## src/rtl/dm_lsu.sv

```systemverilog
// Load/store unit between the CPU datapath and a word-ported byte memory.
// Sub-word stores go through a two-cycle read-modify-write; loads and sw take one cycle.
module dm_lsu #(
  parameter int ADDR_W = 10
) (
  input  logic              clk,
  input  logic              rst_n,
  input  logic              req,
  input  logic              wr,
  input  logic [1:0]        size,
  input  logic              uns,
  input  logic [31:0]       addr,
  input  logic [31:0]       wdata,
  output logic [31:0]       rdata,
  output logic              ready,
  output logic              addr_err,
  output logic [ADDR_W-1:0] dm_addr,
  output logic [31:0]       dm_din,
  output logic              dm_we,
  input  logic [31:0]       dm_dout
);

  // state | meaning
  // IDLE  | accept request; loads, sw and faults complete this cycle
  // RMW   | write merged word for a latched sb/sh
  localparam logic [0:0] S_IDLE = 1'b0;
  localparam logic [0:0] S_RMW  = 1'b1;

  logic [0:0]        state;
  logic [ADDR_W-1:0] lat_addr;
  logic [1:0]        lat_size;
  logic [15:0]       lat_wdata;
  logic [31:0]       lat_old;

  logic              fault;
  logic              go_rmw;
  logic [7:0]        ld_byte;
  logic [15:0]       ld_half;
  logic [31:0]       merged;
  logic              unused_addr_hi;

  assign unused_addr_hi = ^addr[31:ADDR_W];

  always_comb begin
    fault = (size == 2'b11) ||
            (size == 2'b01 && addr[0]) ||
            (size == 2'b10 && addr[1:0] != 2'b00);
    ld_byte = 8'(dm_dout >> {addr[1:0], 3'b000});
    ld_half = 16'(dm_dout >> {addr[1], 4'b0000});
  end

  always_comb begin
    merged = lat_old;
    if (lat_size == 2'b00)
      merged[{lat_addr[1:0], 3'b000} +: 8] = lat_wdata[7:0];
    else
      merged[{lat_addr[1], 4'b0000} +: 16] = lat_wdata;
  end

  // Outputs are gated by rst_n so a reset during RMW kills dm_we without waiting for a clock.
  always_comb begin
    ready    = 1'b0;
    addr_err = 1'b0;
    dm_we    = 1'b0;
    rdata    = '0;
    dm_addr  = '0;
    dm_din   = '0;
    go_rmw   = 1'b0;
    if (rst_n) begin
      if (state == S_RMW) begin
        dm_addr = {lat_addr[ADDR_W-1:2], 2'b00};
        dm_din  = merged;
        dm_we   = 1'b1;
        ready   = 1'b1;
      end else begin
        dm_addr = {addr[ADDR_W-1:2], 2'b00};
        if (req) begin
          if (fault) begin
            ready    = 1'b1;
            addr_err = 1'b1;
          end else if (!wr) begin
            ready = 1'b1;
            case (size)
              2'b00:   rdata = uns ? {24'h0, ld_byte} : {{24{ld_byte[7]}}, ld_byte};
              2'b01:   rdata = uns ? {16'h0, ld_half} : {{16{ld_half[15]}}, ld_half};
              default: rdata = dm_dout;
            endcase
          end else if (size == 2'b10) begin
            dm_din = wdata;
            dm_we  = 1'b1;
            ready  = 1'b1;
          end else begin
            go_rmw = 1'b1;
          end
        end
      end
    end
  end

  always_ff @(posedge clk or negedge rst_n) begin
    if (!rst_n) begin
      state     <= S_IDLE;
      lat_addr  <= '0;
      lat_size  <= '0;
      lat_wdata <= '0;
      lat_old   <= '0;
    end else begin
      state <= go_rmw ? S_RMW : S_IDLE;
      if (go_rmw) begin
        lat_addr  <= addr[ADDR_W-1:0];
        lat_size  <= size;
        lat_wdata <= wdata[15:0];
        lat_old   <= dm_dout;
      end
    end
  end

endmodule

```

## config.mk

```make
export PLATFORM = asap7
export DESIGN_NAME = dm_lsu
export DESIGN_NICKNAME = d
export VERILOG_FILES = /design/src/rtl/dm_lsu.sv
export SDC_FILE = /design/constraint.sdc
export NUM_CORES = 1
export LEC_CHECK = 0
export BUFFER_PORTS_ARGS = -buffer_cell BUFx2_ASAP7_75t_R
export CORE_MARGIN = 1
export CORE_UTILIZATION = 47
export CORNER = TC
export CTS_CLUSTER_SIZE = 16
export DETAILED_ROUTE_END_ITERATION = 10
export PLACE_DENSITY_LB_ADDON = 0.05
export SLEW_MARGIN = 25
export SYNTH_ARGS = -nofsm -noshare
export SYNTH_HDL_FRONTEND = slang
export SYNTH_SLANG_ARGS = --single-unit
```

## constraint.sdc

```tcl
# times in ps, capacitances in fF
create_clock -name clk -period 230 [get_ports clk]
set_input_delay 11.5 -clock clk [delete_from_list [all_inputs] [get_ports clk]]
set_output_delay 11.5 -clock clk [all_outputs]
set_load 0.5 [all_outputs]
```

======== Word-level counts from Yosys, hierarchy flattened ========
Cells that the tools add are included.
word-level totals
  register bits after elaboration ......... 61
  latch bits .............................. 0
  RAM bits ................................ 0
  memory bits (read-only) ................. 0
  bits of input ports ..................... 103
  output and inout bits ................... 77
  logic and storage cells ................. 64
  memories kept ........................... 0
cells by class
  add/subtract/negate cells ............... 2
  $mul .................................... 0
  divide/modulo/power cells ............... 0
  $lt $le $gt $ge ......................... 0
  eq/ne operators ......................... 3
  shifts and indexed selects .............. 6
  muxes and demuxes ....................... 41
  bitwise operators ....................... 0
  reduce and logical (&&, ||, !) cells .... 7
operators with widths
  cell                                                                      count
  32-bit 2-to-1 mux                                                         14
  32-bit bitwise mux                                                        2
  32-bit case mux with 2 select lines                                       1
  16-bit by 7-bit variable shift with 32-bit output (first input constant)  1
  8-bit by 7-bit variable shift with 32-bit output (first input constant)   1
  16-bit by 7-bit indexed part select with 32-bit output                    1
  8-bit by 7-bit indexed part select with 32-bit output                     1
  32-bit by 5-bit right shift with 16-bit output                            1
  32-bit by 5-bit right shift with 8-bit output                             1
  1-bit 2-to-1 mux                                                          22
  10-bit 2-to-1 mux                                                         2
  5-bit negator with 7-bit output                                           2
  2-bit equality test (second input constant)                               2
  2-bit zero test                                                           2
  2-bit by 1-bit equality test with 1-bit output (second input constant)    1
  1-bit logical AND                                                         2
  1-bit logical OR                                                          2
  2-bit nonzero test                                                        1

======== Logic depth before layout (Yosys ltp) ========
Gate-level depths: netlist of run 1.
  depth after elaboration ................. 9
  mapped depth ............................ 8
  depth with buffers taken out ............ 5

======== Worst setup path after synthesis of run 1 ========
OpenSTA, ideal clock, no wires.
  path type ............................... register to output
  start ................................... register lat_size[1]
  end ..................................... output dm_din[16]
  arrival time ............................ 213.6 ps
  data required time ...................... 218.5 ps
  slack ................................... 4.9 ps
  cell stages (with the launch flop) ...... 6
  path buffers ............................ 0
  cell sequence ........................... DFFASRHQNx1 > AND2x2 > AND2x2 > NOR2x1 > NAND2x1 > AO32x1
between the ends
  cells in the longest elaborated chain, start to end .. 4
ends and longest elaborated chain
  element                 line  text
  start, declared         31    logic [1:0] lat_size;
  start signal, assigned  111   lat_size <= size;
  2-bit zero test         54    if (lat_size == 2'b00)
  32-bit 2-to-1 mux       54
  32-bit 2-to-1 mux       70    if (state == S_RMW) begin
  32-bit 2-to-1 mux       69    if (rst_n) begin
  end, declared           18    output logic [31:0] dm_din,
No other way between the ends.

======== Final worst setup path of run 1 ========
  start ................................... register lat_size[0]
  end ..................................... output dm_din[10]
The elaborated chain is that of the path after synthesis.

==> results of run 1 <==
worst max-delay path, stage by stage, from the launching register on:
cell,delay [ps]
DFFASRHQNx1_ASAP7_75t_R,67
AND2x4_ASAP7_75t_R,31
BUFx6f_ASAP7_75t_R,18
AO21x2_ASAP7_75t_R,39
AOI22x1_ASAP7_75t_R,21
AO32x1_ASAP7_75t_R,28
BUFx3_ASAP7_75t_R,19
layout make-up:
cell class	count	area, um2	area share [%]
Multi-Input combinational cell	352	41.1	39.3
Timing Repair Buffer	346	32.6	31.2
Sequential cell	61	23.1	22.1
Tie cell	63	2.76	2.64
Tap cell	86	2.51	2.40
Clock buffer	12	1.47	1.41
Inverter	11	0.642	0.614
Clock inverter	4	0.350	0.335
timing repair:
action,4_1_cts,5_1_grt
endpoints found under the hold margin,63,7
gates resized for setup,123,89
hold buffers,112,7
setup buffers,10,13
pin swaps,31,30
setup endpoints to repair,74,135
cloned,8,14
worst max-delay path by stage:
stage | to | start | slack (ps)
after global routing | dm_din[10] | lat_size[0]$_DFFE_PN0P_ | -81
after CTS | dm_din[11] | lat_size[1]$_DFFE_PN0P_ | -67
after detailed placement | dm_din[11] | lat_size[0]$_DFFE_PN0P_ | -11
after floorplan | dm_din[16] | lat_size[1]$_DFFE_PN0P_ | 5
final | dm_din[10] | lat_size[0]$_DFFE_PN0P_ | -72
after global placement | dm_din[0] | lat_size[1]$_DFFE_PN0P_ | -6
synthesized netlist by cell type, types with 11 or more instances:
master                   count
NAND2x1_ASAP7_75t_R         42
OA211x2_ASAP7_75t_R         17
DFFASRHQNx1_ASAP7_75t_R     61
AND2x2_ASAP7_75t_R          33
AO21x1_ASAP7_75t_R          24
AO22x1_ASAP7_75t_R          11
AO21x2_ASAP7_75t_R          49
AOI22x1_ASAP7_75t_R         16
BUFx2_ASAP7_75t_R           20
OA21x2_ASAP7_75t_R          35
AO32x1_ASAP7_75t_R          34
NOR2x1_ASAP7_75t_R          62
metal layers:
metal	track usage, %	vias to the layer above	part of all wire (%)
M7	0	-	0
M6	0	0	0
M5	4.73	0	4.9
M4	3.91	119	13
M3	24.9	618	50
M2	27.6	3533	32
M1	-	2386	-
sequential cells by signal, indices dropped and copies added, names as in the netlist:
name       cells
lat_old       32
lat_wdata     16
lat_addr      10
lat_size       2
state          1
power by group:
part	internal, mW	switching (mW)
combinational	0.340	0.264
sequential	0.374	0.100
clock	0.126	0.127
cells by family (layout without fill, tap and decap cells):
kind of cell | after synthesis | after routing | share of synthesized area [%]
and+or+nand+nor | 144 | 150 | 20.3
buffers and inverters | 55 | 373 | 9.17
other | 2 | 63 | 0.134
DFF | 61 | 61 | 35.5
AOI/OAI and AO/OA | 202 | 202 | 34.9
==> results.yml, run 1 <==
synthesis:
  ys_seq_elements: 61
  synthCells: 464
  synth_flop_cell: "DFFASRHQNx1_ASAP7_75t_R"
  synthArstFlopShare_pct: 100
  synth_area_um2: 65.2
  post_synth.cell_area_avg_um2: 0.140
  post_synth_num_cell_types: 30
  top_post_synthesis_cells_by_area: "DFFASRHQNx1_ASAP7_75t_R 35%, NOR2x1_ASAP7_75t_R 8.3%, AO21x2_ASAP7_75t_R 7.7%, AO32x1_ASAP7_75t_R 6.1%, NAND2x1_ASAP7_75t_R 5.6%"
  synthDominantAreaCellType: "DFFASRHQNx1_ASAP7_75t_R"
  synth_seq_area_share_pct: 35.5
  synth.yosys.warnings: 1
  area_share_of_the_largest_cell_type_after_synthesis_pct: 35.5
clock_network:
  tritoncts_num_sinks: 61
  ctsRootBufferMaster: "BUFx4_ASAP7_75t_R"
  cts_htree_levels: 3
  cts.reportedPaths.clkPinSlew_ps: 23
  tritoncts: "built"
  max-clock-path-buffers: 2
  cts_buffers: 9
  clk_latency_ps: 64
hold_path:
  worst_hold_startpoint: "addr[1]"
  worstHoldEndpoint: "lat_addr[1]$_DFFE_PN0P_"
  worst_hold_path.num_cells: 3
  timing.hold.worst.class: "in -> reg"
setup_path:
  cp.required_ps: 219
  worstSetupStartpointType: "flip-flop"
  critical_path_peak_fanout: 8
  worst-r2r-setup-slack_ps: -69
  worst-endpoint-arrival_ps: 290
  timing.rr.end: "lat_addr[2]$_DFFE_PN0P_"
  rr_worst_depth: 10
  setup.worst_path.end_class: "output port"
  crit_type: "reg -> out"
  r2r_start: "state$_DFF_PN0_"
placed_design:
  hpwl_after_dpl_mm: 1.39
  cell_area_after_placement_um2: 80.9
  gp_congestion: 0.586
  io_buffers: 155
  dpl.cell_count: 761
  post-place-ws_ps: -10.7
finish:
  finish.instance_area_um2: 104
  finalNetCount: 947
  layout.cells.non_filler: 935
  finalCoreUtilization_pct: 76.8
  drive_gt1_share_pct: 69.3
  mostFrequentLayoutCell: "BUFx2_ASAP7_75t_R"
  insertedDiodeCount: 0
  layout_common_cells: "199 x BUFx2_ASAP7_75t_R, 103 x BUFx3_ASAP7_75t_R, 61 x DFFASRHQNx1_ASAP7_75t_R, 61 x TIEHIx1_ASAP7_75t_R, 57 x NOR2x2_ASAP7_75t_R"
  n_fill_cell: 656
  area_delta_synth_final_pct: 60.3
die:
  row_count: 43
  die_x_um: 13.8
  ioPinCount: 180
  core_box_area_um2: 136
  die_height_um: 13.8
  start_util_pct: 47.9
  die_area_um2: 190
detailed_routing:
  wirelength_m2_um: 683
  drt_first_iter_violations: 151
  m4RoutedLength_um: 273
  wirelength_mm: 2.14
  detail_route.wl_per_cell_um: 2.28
  postRouteAntennaNets: 0
  initial_drt_pass_iterations: 4
  route.vias.total: 6656
  drc_errors: 0
  detailroute.wirelength.m3_mm: 1.07
  viasPerCell: 7.12
sta:
  maxClockFrequency_ghz: 3.31
  total_of_endpoints_with_negative_setup_slack_in_the_final_report: 136
  worst_hold_slack_across_all_endpoints_ps: 2.81
  hold_violations: 0
  setup_tns_ps: -8258
  slew_violations: 0
  slew_headroom_pct: 70.6
  finClkSkew_ps: 3.53
  rsz_0062_raised_after_global_routing: "yes"
  period_share_pct: 131
  worst-slew-pin-transition_ps: 93.9
  final_critical_path_setup_slack_ps: -72.0
  finalCriticalPeriod_ps: 302
global_routing:
  overflow: 0
  grt_pass1_vias: 6027
  global_router_s_overall_resource_usage_pct: 12.5
  grt_max_degree: 52
  grt_first_pass_wirelength_mm: 3.01
status:
  status: "finished with violations"
  failing_checks: "negative setup slack"
power_and_ir_drop:
  vdd_drop_max_mv: 6.63
  totalPowerFinal_mw: 1.33
  power_density_nw_per_um2: 12700
  cellLeakagePower_nw: 102
flow_run:
  cap_viol_max_count: 0
Power figures use the tool's default switching activity.
==> run 2: changes to the inputs <==
--- a/config.mk
+++ b/config.mk
@@ -7,7 +7,7 @@
 export LEC_CHECK = 0
 export BUFFER_PORTS_ARGS = -buffer_cell BUFx2_ASAP7_75t_R
 export CORE_MARGIN = 1
-export CORE_UTILIZATION = 47
+export CORE_UTILIZATION = 42
 export CORNER = TC
 export CTS_CLUSTER_SIZE = 16
 export DETAILED_ROUTE_END_ITERATION = 10
==> results.yml, run 2 (synthesis gave the netlist of run 1 again) <==
status:
  status: "finished with violations"
  failing_checks: "negative setup slack"
detailed_routing:
  m4RoutedLength_um: 260
  viasPerCell: 7.01
  wirelength_m2_um: 760
  drt_first_iter_violations: 159
  highest_layer: "M5"
  drc_errors: 0
  postRouteAntennaNets: 0
  detail_route.wl_per_cell_um: 2.30
  detailroute.wirelength.m3_mm: 1.03
  route.vias.total: 6587
  wirelength_mm: 2.16
  initial_drt_pass_iterations: 4
setup_path:
  cp_cell_sequence: "AND2x4 -> BUFx6f -> AO21x1 -> BUFx6f -> AOI22x1 -> AO32x1 -> BUFx3"
  critical_path_peak_fanout: 8
  worst-r2r-setup-slack_ps: -42
  worstSetupStartpointType: "flip-flop"
  timing.rr.end: "lat_old[24]$_DFFE_PN0P_"
  path_common_cell: "BUFx6f_ASAP7_75t_R"
  worst-endpoint-arrival_ps: 288
  worst_path_largest_cell_delay_ps: 66
  rr_worst_depth: 9
  setup.worst_path.end_class: "output port"
  critical_path.slowest_cell: "DFFASRHQNx1_ASAP7_75t_R"
  cp.required_ps: 219
  r2r_start: "state$_DFF_PN0_"
  crit_type: "reg -> out"
finish:
  insertedDiodeCount: 0
  layout_common_cells: "200 x BUFx2_ASAP7_75t_R, 98 x BUFx3_ASAP7_75t_R, 61 x DFFASRHQNx1_ASAP7_75t_R, 61 x TIEHIx1_ASAP7_75t_R"
  mostFrequentLayoutCell: "BUFx2_ASAP7_75t_R"
  finalNetCount: 947
  area_delta_synth_final_pct: 57.5
  finalCoreUtilization_pct: 68.0
  layout.cells.non_filler: 939
  n_fill_cell: 821
  flip_flop_count_of_the_largest_register_all_copies_and_words_added: 32
  drive_gt1_share_pct: 64.1
  top_register: "lat_old"
  layout_top_registers: "lat_old (32), lat_wdata (16), lat_addr (10)"
  finish.instance_area_um2: 103
clock_network:
  ctsRootBufferMaster: "BUFx4_ASAP7_75t_R"
  tritoncts: "built"
  cts.reportedPaths.clkPinSlew_ps: 22
  clk_latency_ps: 63
  cts_htree_levels: 3
  cts_buffers: 9
  tritoncts_num_sinks: 61
  max-clock-path-buffers: 2
die:
  die_x_um: 14.5
  die_area_um2: 209
  row_count: 45
  die_height_um: 14.5
  ioPinCount: 180
  start_util_pct: 43.2
  core_box_area_um2: 151
sta:
  worst-slew-pin-transition_ps: 73.4
  hold_violations: 0
  total_of_endpoints_with_negative_setup_slack_in_the_final_report: 136
  slew_violations: 0
  period_share_pct: 130
  final_critical_path_setup_slack_ps: -69.0
  finalCriticalPeriod_ps: 299
  slew_headroom_pct: 77.1
  finClkSkew_ps: 3.38
  rsz_0062_raised_after_global_routing: "yes"
  maxClockFrequency_ghz: 3.34
global_routing:
  global_router_s_overall_resource_usage_pct: 11.5
  grt_pass1_vias: 5807
  grt_first_pass_wirelength_mm: 3.05
  grt_max_degree: 35
  overflow: 0
hold_path:
  timing.hold.worst.class: "in -> reg"
  worstHoldEndpoint: "lat_wdata[11]$_DFFE_PN0P_"
  worst_hold_startpoint: "wdata[11]"
  worst_hold_path.num_cells: 4
flow_run:
  cap_viol_max_count: 0
power_and_ir_drop:
  cellLeakagePower_nw: 103
  vdd_drop_max_mv: 3.72
  power_density_nw_per_um2: 12200
placed_design:
  io_buffers: 155
  gp_congestion: 0.595
  dpl.cell_count: 765
  hpwl_after_dpl_mm: 1.44
  cell_area_after_placement_um2: 80.6
  post-place-ws_ps: -9.88
==> run 2: repair_timing <==
item,CTS,global route
pin swaps,38,39
setup buffers,7,19
hold endpoints to repair,70,0
setup endpoints to repair,74,134
cloned,8,16
hold buffers,112,0
resized for setup,123,87
==> run 2: layer usage <==
metal | up-vias | GRT usage (%)
M2 | 3558 | 26.5
M5 | 0 | 4.05
M1 | 2384 | -
M6 | 0 | 0
M3 | 533 | 22.4
M4 | 112 | 3.55
M7 | - | 0
==> run 2: area by class of cell <==
cell class	count	area (um2)	area share (%)
clock buffers	13	1.44	1.41
clock inverters	3	0.219	0.213
inverters	11	0.671	0.654
multi-input cells	350	38.1	37.2
flip-flops and latches	61	23.1	22.5
well taps	90	2.62	2.56
tie cells	63	2.76	2.69
repair buffers	348	33.6	32.8
==> run 2: where the power goes <==
part	internal (mW)	switching (mW)	total (mW)
sequential	0.374	0.0828	0.457
combinational	0.310	0.254	0.564
clock	0.116	0.120	0.236
total	0.800	0.457	1.26
==> run 2: worst max-delay path by stage <==
stage / slack [ps] / end / from / depth (start not counted)
6_report: -69 / dm_din[26] / lat_size[1]$_DFFE_PN0P_ / 7
3_3_place_gp: -9 / rdata[23] / state$_DFF_PN0_ / 6
5_1_grt: -85 / dm_din[19] / lat_size[1]$_DFFE_PN0P_ / 7
3_5_place_dp: -10 / rdata[27] / state$_DFF_PN0_ / 6
2_1_floorplan: 5 / dm_din[16] / lat_size[1]$_DFFE_PN0P_ / 5
4_1_cts: -71 / dm_din[21] / lat_size[1]$_DFFE_PN0P_ / 7
==> run 2: stage by stage <==
step / setup TNS, ps / power [mW] / hold slack (ps)
after global routing: -7285 / 1.29 / 0.342
final: -6370 / 1.26 / 3.71
after detailed placement: -297 / 0.930 / 38.5
after CTS: -4947 / 1.22 / 2.63
after global placement: -218 / 0.928 / 39.0
after floorplan: 0 / 0.798 / -9.66
==> run 2: critical path, delay by kind of cell (launching register included) <==
kind	cells	cell delay (ps)
buffers and inverters	3	60
AND/OR/NAND/NOR	1	30
flip-flops	1	66
AO/OA/AOI/OAI	3	67
==> run 3: changes to the inputs <==
--- a/config.mk
+++ b/config.mk
@@ -5,6 +5,7 @@
 export SDC_FILE = /design/constraint.sdc
 export NUM_CORES = 1
 export LEC_CHECK = 0
+export ABC_AREA = 1
 export BUFFER_PORTS_ARGS = -buffer_cell BUFx2_ASAP7_75t_R
 export CORE_MARGIN = 1
 export CORE_UTILIZATION = 42
@@ -12,7 +13,7 @@
 export CTS_CLUSTER_SIZE = 16
 export DETAILED_ROUTE_END_ITERATION = 10
 export PLACE_DENSITY_LB_ADDON = 0.05
-export SLEW_MARGIN = 25
+export SLEW_MARGIN = 20
 export SYNTH_ARGS = -nofsm -noshare
 export SYNTH_HDL_FRONTEND = slang
 export SYNTH_SLANG_ARGS = --single-unit
==> results.yml, run 3 <==
detailed_routing:
  postRouteAntennaNets: 0
  viasPerCell: 6.48
  wirelength_m2_um: 985
  drc_errors: 0
  m4RoutedLength_um: 217
  wirelength_mm: 2.64
  initial_drt_pass_iterations: 4
  detailroute.wirelength.m3_mm: 1.34
  route.vias.total: 8039
  detail_route.wl_per_cell_um: 2.12
  drt_first_iter_violations: 154
finish:
  drive_gt1_share_pct: 56.4
  insertedDiodeCount: 0
  finalNetCount: 1231
  top_register: "lat_old"
  layout_common_cells: "232 x BUFx2_ASAP7_75t_R, 97 x NAND2x1_ASAP7_75t_R, 90 x BUFx3_ASAP7_75t_R"
  layout_top_registers: "lat_old (32), lat_wdata (16), lat_addr (10)"
  n_fill_cell: 1146
  flip_flop_count_of_the_largest_register_all_copies_and_words_added: 32
  layout.cells.non_filler: 1241
  area_delta_synth_final_pct: 50.0
  finish.instance_area_um2: 137
  mostFrequentLayoutCell: "BUFx2_ASAP7_75t_R"
die:
  row_count: 54
  ioPinCount: 180
  start_util_pct: 42.7
  core_box_area_um2: 214
  die_height_um: 16.8
  die_x_um: 16.8
  die_area_um2: 281
synthesis:
  synth_flop_cell: "DFFASRHQNx1_ASAP7_75t_R"
  synthCells: 731
  synth_area_um2: 91.4
  synthDominantAreaCellType: "DFFASRHQNx1_ASAP7_75t_R"
  post_synth_most_frequent_cells: "125 x NOR2x1_ASAP7_75t_R, 102 x NAND2x1_ASAP7_75t_R, 80 x AND2x2_ASAP7_75t_R"
  synth.yosys.warnings: 1
  ys_seq_elements: 61
  area_share_of_the_largest_cell_type_after_synthesis_pct: 25.3
  post_synth.cell_area_avg_um2: 0.125
  top_post_synthesis_cells_by_area: "DFFASRHQNx1_ASAP7_75t_R 25%, NOR2x1_ASAP7_75t_R 12%, NAND2x1_ASAP7_75t_R 9.8%, AOI21x1_ASAP7_75t_R 8.3%, AND2x2_ASAP7_75t_R 7.7%"
  synth_seq_area_share_pct: 25.3
  synth_most_common_cell: "NOR2x1_ASAP7_75t_R"
  post_synth_num_cell_types: 34
  synthArstFlopShare_pct: 100
placed_design:
  cell_area_after_placement_um2: 111
  io_buffers: 155
  dpl.cell_count: 1068
  gp_congestion: 0.583
  post-place-ws_ps: -10.7
  hpwl_after_dpl_mm: 1.92
global_routing:
  grt_first_pass_wirelength_mm: 4.03
  overflow: 0
  grt_max_degree: 44
  grt_pass1_vias: 7698
  global_router_s_overall_resource_usage_pct: 11.3
clock_network:
  tritoncts: "built"
  cts_htree_levels: 3
  cts.reportedPaths.clkPinSlew_ps: 25
  max-clock-path-buffers: 2
  cts_buffers: 9
  clk_latency_ps: 64
  ctsRootBufferMaster: "BUFx4_ASAP7_75t_R"
  tritoncts_num_sinks: 61
sta:
  maxClockFrequency_ghz: 3.27
  worst-slew-pin-transition_ps: 137
  hold_violations: 0
  finClkSkew_ps: 4.23
  final_critical_path_setup_slack_ps: -76.0
  worst_hold_slack_across_all_endpoints_ps: 0.960
  rsz_0062_raised_after_global_routing: "yes"
  finalCriticalPeriod_ps: 306
  setup_tns_ps: -6951
  slew_headroom_pct: 57.1
  slew_violations: 0
  period_share_pct: 133
  total_of_endpoints_with_negative_setup_slack_in_the_final_report: 136
status:
  status: "finished with violations"
  failing_checks: "negative setup slack"
setup_path:
  worstSetupStartpointType: "flip-flop"
  cp.required_ps: 219
  crit_type: "reg -> out"
  worst-endpoint-arrival_ps: 295
  critical_path_peak_fanout: 31
  setup.worst_path.end_class: "output port"
hold_path:
  timing.hold.worst.class: "in -> async"
power_and_ir_drop:
  vdd_drop_max_mv: 3.97
  cellLeakagePower_nw: 131
  power_density_nw_per_um2: 10400
flow_run:
  cap_viol_max_count: 0
## run 3: cell count changes after synthesis, moves of 10 or more
cell                 change
NAND3x2_ASAP7_75t_R     +20
OA21x2_ASAP7_75t_R      -19
AND2x2_ASAP7_75t_R      +47
AO21x2_ASAP7_75t_R      -49
BUFx2_ASAP7_75t_R       +10
OAI21x1_ASAP7_75t_R     +29
AOI21x1_ASAP7_75t_R     +65
AO32x1_ASAP7_75t_R      -34
NAND2x1_ASAP7_75t_R     +60
NAND3x1_ASAP7_75t_R     +21
NOR2x1_ASAP7_75t_R      +63
INVx1_ASAP7_75t_R       +41
## run 3: worst max-delay path, stage by stage (launching register included)
cell and delay [ps]:
DFFASRHQNx1_ASAP7_75t_R 66, BUFx6f_ASAP7_75t_R 30, BUFx24_ASAP7_75t_R 32, NAND2x1_ASAP7_75t_R 10, OA211x2_ASAP7_75t_R 39, OAI21x1_ASAP7_75t_R 14, NAND2x1_ASAP7_75t_R 13, BUFx2_ASAP7_75t_R 20
## run 3: cell families after synthesis
logic type             Yosys count  share of synthesized area, %
flip-flops                      61                          25.3
AND/OR/NAND/NOR                370                          42.2
buffers and inverters          112                          9.15
AO/OA/AOI/OAI                  186                          23.3
other                            2                        0.0957
## run 3: final cells by class
| cell class | count | area [um2] | share of cell area, % |
|---|---|---|---|
| Timing Repair Buffer | 382 | 37.1 | 27.1 |
| Sequential cell | 61 | 23.1 | 16.9 |
| Tap cell | 108 | 3.15 | 2.30 |
| Inverter | 54 | 2.58 | 1.88 |
| Tie cell | 63 | 2.76 | 2.01 |
| Clock buffer | 9 | 0.919 | 0.670 |
| Multi-Input combinational cell | 557 | 66.4 | 48.4 |
| Clock inverter | 7 | 1.11 | 0.808 |
## run 3: per-stage QoR
stage	power, mW	util [%]
after CTS	1.37	60.9
after global placement	1.06	51.8
final	1.42	64.0
after detailed placement	1.06	51.8
after global routing	1.47	64.0
after floorplan	0.908	-
## run 3: worst paths after layout
| check | from | endpoint | slack (ps) | depth (start not counted) |
|---|---|---|---|---|
| worst min register to register | lat_addr[6]$_DFFE_PN0P_ | lat_addr[6]$_DFFE_PN0P_ | 72 | 2 |
| worst max-delay path | lat_addr[1]$_DFFE_PN0P_ | dm_din[0] | -76 | 7 |
| max in group asynchronous | rst_n | lat_old[17]$_DFFE_PN0P_ | 110 | 4 |
| min in group clk | size[0] | lat_size[0]$_DFFE_PN0P_ | 4 | 5 |
| worst max register to register | state$_DFF_PN0_ | lat_old[27]$_DFFE_PN0P_ | -43 | 9 |
| worst min-delay path | rst_n | lat_wdata[4]$_DFFE_PN0P_ | 1 | 3 |
## run 3: repair_timing
item | in CTS | in global routing
pin swaps | 13 | 64
hold endpoints to repair | 76 | 4
cloned | 13 | 3
setup buffers | 9 | 6
endpoints found under the setup margin | 133 | 134
hold buffers | 126 | 4
gates resized for setup | 135 | 118
## run 3: routing by layer
layer  global-route usage [%]  share of wire [%]  vias up
M3                       23.5                 51      471
M7                          0                  0        -
M2                       26.0                 37     4391
M6                          0                  0        0
M5                       2.91                3.6        0
M4                       2.49                8.2      106
M1                          -                  -     3071
## run 3: power by group
part / total, mW / leakage (nW) / internal (mW) / switching [mW]
logic: 0.737 / 118 / 0.378 / 0.359
registers: 0.455 / 11.7 / 0.375 / 0.0794
clock network: 0.231 / 1.92 / 0.0884 / 0.143
